**src/rtl/m_mem_arbiter.sv**
```systemverilog
`timescale 1ns/1ps
`default_nettype none
// ============================================================================
// Module  : m_mem_arbiter
// Brief   : Two-requester arbiter (A has priority) sharing one single-port
//           memory; read data returns one cycle after the grant.
// Option  : define ARB_STARVE_GUARD_EN to bound B's wait to STARVE_MAX cycles.
// Rev     : 1.0  initial release
// ============================================================================
module m_mem_arbiter #(
    parameter int AW         = 11,
    parameter int DW         = 32,
    parameter int STARVE_MAX = 4
) (
    input  logic          w_clk,
    input  logic          w_rst,
    input  logic          w_a_req,
    input  logic          w_a_we,
    input  logic [AW-1:0] w_a_addr,
    input  logic [DW-1:0] w_a_wdata,
    output logic          w_a_gnt,
    output logic          r_a_rvalid,
    output logic [DW-1:0] w_a_rdata,
    input  logic          w_b_req,
    input  logic          w_b_we,
    input  logic [AW-1:0] w_b_addr,
    input  logic [DW-1:0] w_b_wdata,
    output logic          w_b_gnt,
    output logic          r_b_rvalid,
    output logic [DW-1:0] w_b_rdata,
    output logic [AW-1:0] w_m_addr,
    output logic          w_m_we,
    output logic [DW-1:0] w_m_din,
    input  logic [DW-1:0] w_m_dout,
    output logic [15:0]   r_conflicts
);

    logic w_both;
    logic w_b_force;

    assign w_both = w_a_req & w_b_req;

`ifdef ARB_STARVE_GUARD_EN
    localparam logic [7:0] c_STARVE_MAX = 8'(STARVE_MAX);

    logic [7:0] r_starve;

    assign w_b_force = (r_starve == c_STARVE_MAX);

    // Counts consecutive cycles B has been kept waiting; saturates at the limit.
    always_ff @(posedge w_clk or posedge w_rst) begin
        if (w_rst) begin
            r_starve <= 8'd0;
        end else if (w_b_req & ~w_b_gnt) begin
            if (r_starve != c_STARVE_MAX) begin
                r_starve <= r_starve + 8'd1;
            end
        end else begin
            r_starve <= 8'd0;
        end
    end
`else
    assign w_b_force = 1'b0;
`endif

    always_comb begin
        w_a_gnt = 1'b0;
        w_b_gnt = 1'b0;
        if (w_both) begin
            w_b_gnt = w_b_force;
            w_a_gnt = ~w_b_force;
        end else begin
            w_a_gnt = w_a_req;
            w_b_gnt = w_b_req;
        end
    end

    // With no grant the A address still drives the port, giving a harmless read.
    assign w_m_addr  = w_b_gnt ? w_b_addr  : w_a_addr;
    assign w_m_din   = w_b_gnt ? w_b_wdata : w_a_wdata;
    assign w_m_we    = (w_a_gnt & w_a_we) | (w_b_gnt & w_b_we);

    assign w_a_rdata = w_m_dout;
    assign w_b_rdata = w_m_dout;

    always_ff @(posedge w_clk or posedge w_rst) begin
        if (w_rst) begin
            r_a_rvalid  <= 1'b0;
            r_b_rvalid  <= 1'b0;
            r_conflicts <= 16'd0;
        end else begin
            r_a_rvalid <= w_a_gnt & ~w_a_we;
            r_b_rvalid <= w_b_gnt & ~w_b_we;
            if (w_both && (r_conflicts != 16'hffff)) begin
                r_conflicts <= r_conflicts + 16'd1;
            end
        end
    end

endmodule
`default_nettype wire
```
**config.mk**
```make
export PLATFORM = asap7
export DESIGN_NAME = m_mem_arbiter
export DESIGN_NICKNAME = d
export VERILOG_FILES = /design/src/rtl/m_mem_arbiter.sv
export SDC_FILE = /design/constraint.sdc
export NUM_CORES = 1
export LEC_CHECK = 0
export ABC_AREA = 1
export BUFFER_PORTS_ARGS = -buffer_cell BUFx2_ASAP7_75t_R
export CAP_MARGIN = 40
export CORE_AREA = 1 1 10.2 10.4
export CORNER = WC
export CTS_CLUSTER_SIZE = 20
export DETAILED_ROUTE_END_ITERATION = 8
export DIE_AREA = 0 0 11.2 11.4
export PLACE_DENSITY = 0.88
export SLEW_MARGIN = 20
export SYNTH_ARGS = -nofsm -noshare
export SYNTH_HDL_FRONTEND = slang
export SYNTH_SLANG_ARGS = --single-unit
```
**constraint.sdc**
```tcl
# times in ps, capacitances in fF
create_clock -name w_clk -period 440 [get_ports w_clk]
set_input_delay 22 -clock w_clk [delete_from_list [all_inputs] [get_ports w_clk]]
set_output_delay 22 -clock w_clk [all_outputs]
set_load 3 [all_outputs]
```
# After elaboration in Yosys (flattened, before gate mapping)
# Cells that the tools add are included.
[word_totals]
regBits = 18
inputBits = 124
out_inout_bits = 128
wordCells = 18
[classes]
addsub = 1
eq_ne = 1
mux = 4
bitwise = 8
n_reduce_logical = 1
[ops]
columns = ["op", "count"]
rows = [
  ["$mux W32", 1],
  ["$add A16 B1 Y16 const B", 1],
  ["$ne A16 B16 Y1 const B", 1],
  ["$mux W11", 1],
  ["$and A1 B1 Y1", 5],
  ["$mux W1", 2],
  ["$not A1 Y1", 2],
  ["$logic_and A1 B1 Y1", 1],
  ["$or A1 B1 Y1", 1],
]

# Logic depth before layout (Yosys ltp)
[logic_depth]
word_depth = 4
ltp_mapped = 8

# Worst setup path after synthesis
# Ideal clock, no wire load.
[synth_timing]
kind = "register -> register"
start = "reg r_conflicts[1]"
end = "reg r_conflicts[10]"
setup_time_ps = 39.0
arrival_time_ps = 340.4
path_slack_ps = 60.6
stages_incl_launch_ff = 7
cell_sequence = "DFFASRHQNx1 -> NOR2x2 -> NAND2x2 -> NOR2x2 -> AOI21x1 -> NOR2x1 -> AOI21x1"
[synth_via]
elab_chain_cells = 2
[synth_lines]
columns = ["element", "line", "source"]
rows = [
  ["start, declared", "35", "output logic [15:0] r_conflicts"],
  ["start signal, assigned", "95", "r_conflicts <= r_conflicts + 16'd1;"],
  ["parallel branches: the longest is 2 deep, another holds $add A16 B1 Y16", "--", ""],
]
# Several ways; the timed one is not identified.
# A chain may end at the register's enable or synchronous reset.

# Worst setup path after layout
[layout_timing]
start = "reg r_conflicts[3]"
end = "reg r_conflicts[2]"
[layout_via]
elab_chain_cells = 2
[layout_lines]
columns = ["element", "line", "source"]
rows = [
  ["$ne A16 B16 Y1", "94", "if (w_both && (r_conflicts != 16'hffff)) begin"],
  ["$logic_and A1 B1 Y1", "94", ""],
]
# Every way passes these cells.

==> impl_results.md <==
* Status: finished clean
* Predominant post-synthesis flop cell: DFFASRHQNx1
* Seq/Total Area, Yosys at 21.7%
* IO Count at 252
* Startpoint Class: register
* Post-synth top cells: 77 x BUFx2, 47 x AND3x1, 44 x AO21x1
* First-pass GRT wire length at 1370 µm
* FP Rows at 34
* PwrDens at 4500 mW/mm²
* Fin nets at 544
* Pre-CTS WS at 40.6 ps
* Worst path bufs/invs at 0
* Max VDD drop at 1.50 mV
* FF-to-FF End: r_conflicts[2]
* Wire per inst at 1.79 µm
* Yosys top cell by area: DFFASRHQNx1
* Yosys cell types at 21
* CTS root buffer: BUFx2
* Post-Route WL at 872 µm
* Antenna Cells at 0
* Largest net degree at the start of global routing at 46
* FF-to-FF Start: r_conflicts[3]
* CTS max path bufs at 2
* Crit path max-delay family: simple AND/OR/NAND/NOR gates
* Setup TNS at 0 ps
* Slowest CP cell: DFFASRHQNx1
* Psw at 86.1 µW
* Max Cap Violations at 0
* Synth area leaders: DFFASRHQNx1 22%, BUFx2 18%, AND3x1 13%, AO21x1 12%, NOR2x1 5.8%
* WP data arrival at 448 ps
* Final WS setup at 30.3 ps
* Filler cells at 436
* Total power at 185 µW
* Synthesized flop and latch total at 18
* Grt peak-use layer: M3
* Asr flop ratio synth at 100%
* Clk network pwr share at 8.9%
* Share of post-route cells with drive strength above 1 at 48.8%
* Area of the multi-input gates at 17.3 µm²
* Yosys warnings at 1
* Number of global-route vias before repair at 2957
* Initial Util at 37.5%
* Gpl congestion at 0.594
* CTS tree: done
* CP max stage delay at 118 ps
* DR vias at 2903
* Top-area cell type share of the netlist area at 21.7%
* Cell area after synthesis at 31.4 µm²
* ANT nets after route at 0
* Synth-to-layout area growth at 30.5%
* Max Clk Rate at 2440 MHz
* Clk slew on worst S/H paths at 46 ps
* GR Layer Usage M2 at 13.5%
* Non-filler instance count after layout at 486
* Worst EP required at 478 ps
* Die Y-Extent at 11.4 µm
* DRT Pass-1 Iters at 4
* Cts bufs inserted at 3
* # placed instances at 475
* Critical path type: register to register
* Top-count cell post-synth: BUFx2
* Chain of cells forming the critical path: NOR2x2, NAND2x2, NOR2x2, NAND2x2, AND2x2, XOR2x2
* Port buffer count at 155
* Fin crit period at 410 ps
* CTS H-tree depth at 1
* Floorplan core area at 83.8 µm²
* Flop2flop setup slack at 30 ps
* RSZ-0062 raised after global routing: false
* Routing usage on M4 at 7.62%
* Combinational share of power at 62.2%
* Hold WC Path Type: primary input to async pin
* Setup Buffers After CTS at 0
* Internal at 98.3 µW
* Leak pwr at 442 nW
* Clock latency on the worst-skew pair at 66 ps
* Skew final at 6.42 ps
* Hold Fails Final Rpt at 0
* Overall fraction of global-route tracks in use at 8.10%
* Pins Over Slew Limit at 0
* Worst-Margin Slew at 227 ps
* Avg Synthesized Cell Area at 0.102 µm²
* Sw Ratio at 46.6%
* Final Util at 49.0%
* Via density at 5.97
* Final global-route overflow total at 0
* Final setup fails at 0
* CTS Sinks at 18
* HPWL Detailed at 750 µm
* DRC Markers at 0
* Iteration-0 DRC Markers at 54
* Crit path max fanout at 12
* Rel. slew slack at 29.2%
* Reg2reg path depth at 6
* Sequential share of power at 29.0%
* Chip Width at 11.2 µm
* GR Util M3 at 15.0%
* Fin crit share at 93.1%
* Critical path endpoint category: register
* Cells after synthesis at 307
* Die area at 128 µm²
* Flip-flop and latch area at 6.82 µm²
==> how the worst max path moves through the flow <==
stage	startpoint	end	slack (ps)	cells past startpoint
3_5_place_dp	r_conflicts[3]	r_conflicts[2]	41	6
3_3_place_gp	r_conflicts[3]	r_conflicts[2]	52	6
5_1_grt	r_conflicts[3]	r_conflicts[10]	17	6
2_1_floorplan	r_conflicts[1]	r_conflicts[10]	61	6
6_report	r_conflicts[3]	r_conflicts[2]	30	6
4_1_cts	r_conflicts[3]	r_conflicts[2]	32	6
==> layer usage <==
metal	up-vias	routed length (µm)
M1	1131	-
M7	-	0
M6	0	26
M2	1363	239
M3	259	369
M4	91	180
M5	59	55
==> sequential cells by signal, summed over array words and instances (netlist names) <==
name and cells:
r_b_rvalid 1, r_a_rvalid 1, r_conflicts 16
==> worst register-to-register path: stages, from the launching register on <==
cell,delay [ps]
DFFASRHQNx1,118
NOR2x2,44
NAND2x2,39
NOR2x2,34
NAND2x2,58
AND2x2,55
XOR2x2,34
==> power groups by stage <==
stage	Clock, mW	Combinational (mW)	Sequential (mW)
after floorplan	0	0.0900	0.0551
after global placement	0	0.113	0.0542
after detailed placement	0	0.115	0.0546
after CTS	0.0168	0.115	0.0536
after global routing	0.0176	0.121	0.0541
final	0.0164	0.115	0.0535
==> layout make-up <==
type	instances	area share (%)
flip-flops and latches	18	16.6
clock buffers	3	0.533
well taps	68	4.83
tie cells	18	1.92
repair buffers	170	30.4
multi-input cells	179	42.2
inverters	30	3.48
==> layout by cell type (no fill, tap or decap), drive strengths merged, types with 6 or more instances in the layout <==
| cell type | netlist | routed |
|---|---|---|
| AND2 | 12 | 12 |
| AND3 | 47 | 47 |
| AO21 | 44 | 44 |
| AOI21 | 13 | 13 |
| BUF | 79 | 173 |
| DFFASRHQN | 18 | 18 |
| INV | 30 | 30 |
| NAND2 | 21 | 21 |
| NOR2 | 25 | 25 |
| OAI21 | 7 | 7 |
| TIEHI | 1 | 18 |
| XOR2 | 6 | 6 |
==> what timing repair did <==
item	CTS	global route
hold buffers	4	2
gates resized for setup	0	0
endpoints found under the setup margin	0	0
endpoints found under the hold margin	2	3
==> logic make-up (layout without fill, tap and decap cells) <==
| group | Yosys count | after routing | synth area share (%) |
|---|---|---|---|
| xor+xnor | 6 | 6 | 3.06 |
| simple gates | 109 | 109 | 32.4 |
| other cells | 1 | 18 | 0.139 |
| buf+inv | 109 | 203 | 23.1 |
| compound gates | 64 | 64 | 19.7 |
| flops | 18 | 18 | 21.7 |
==> metrics by stage <==
step | instance area (µm²) | hold WS, ps
after floorplan | 32.2 | 15.3
after global placement | 40.2 | 43.0
after detailed placement | 40.2 | 44.1
after CTS | 40.7 | 10.1
after global routing | 41.0 | 11.7
final | 41.0 | 11.8
No activity file was read; power rests on OpenSTA's default activity.
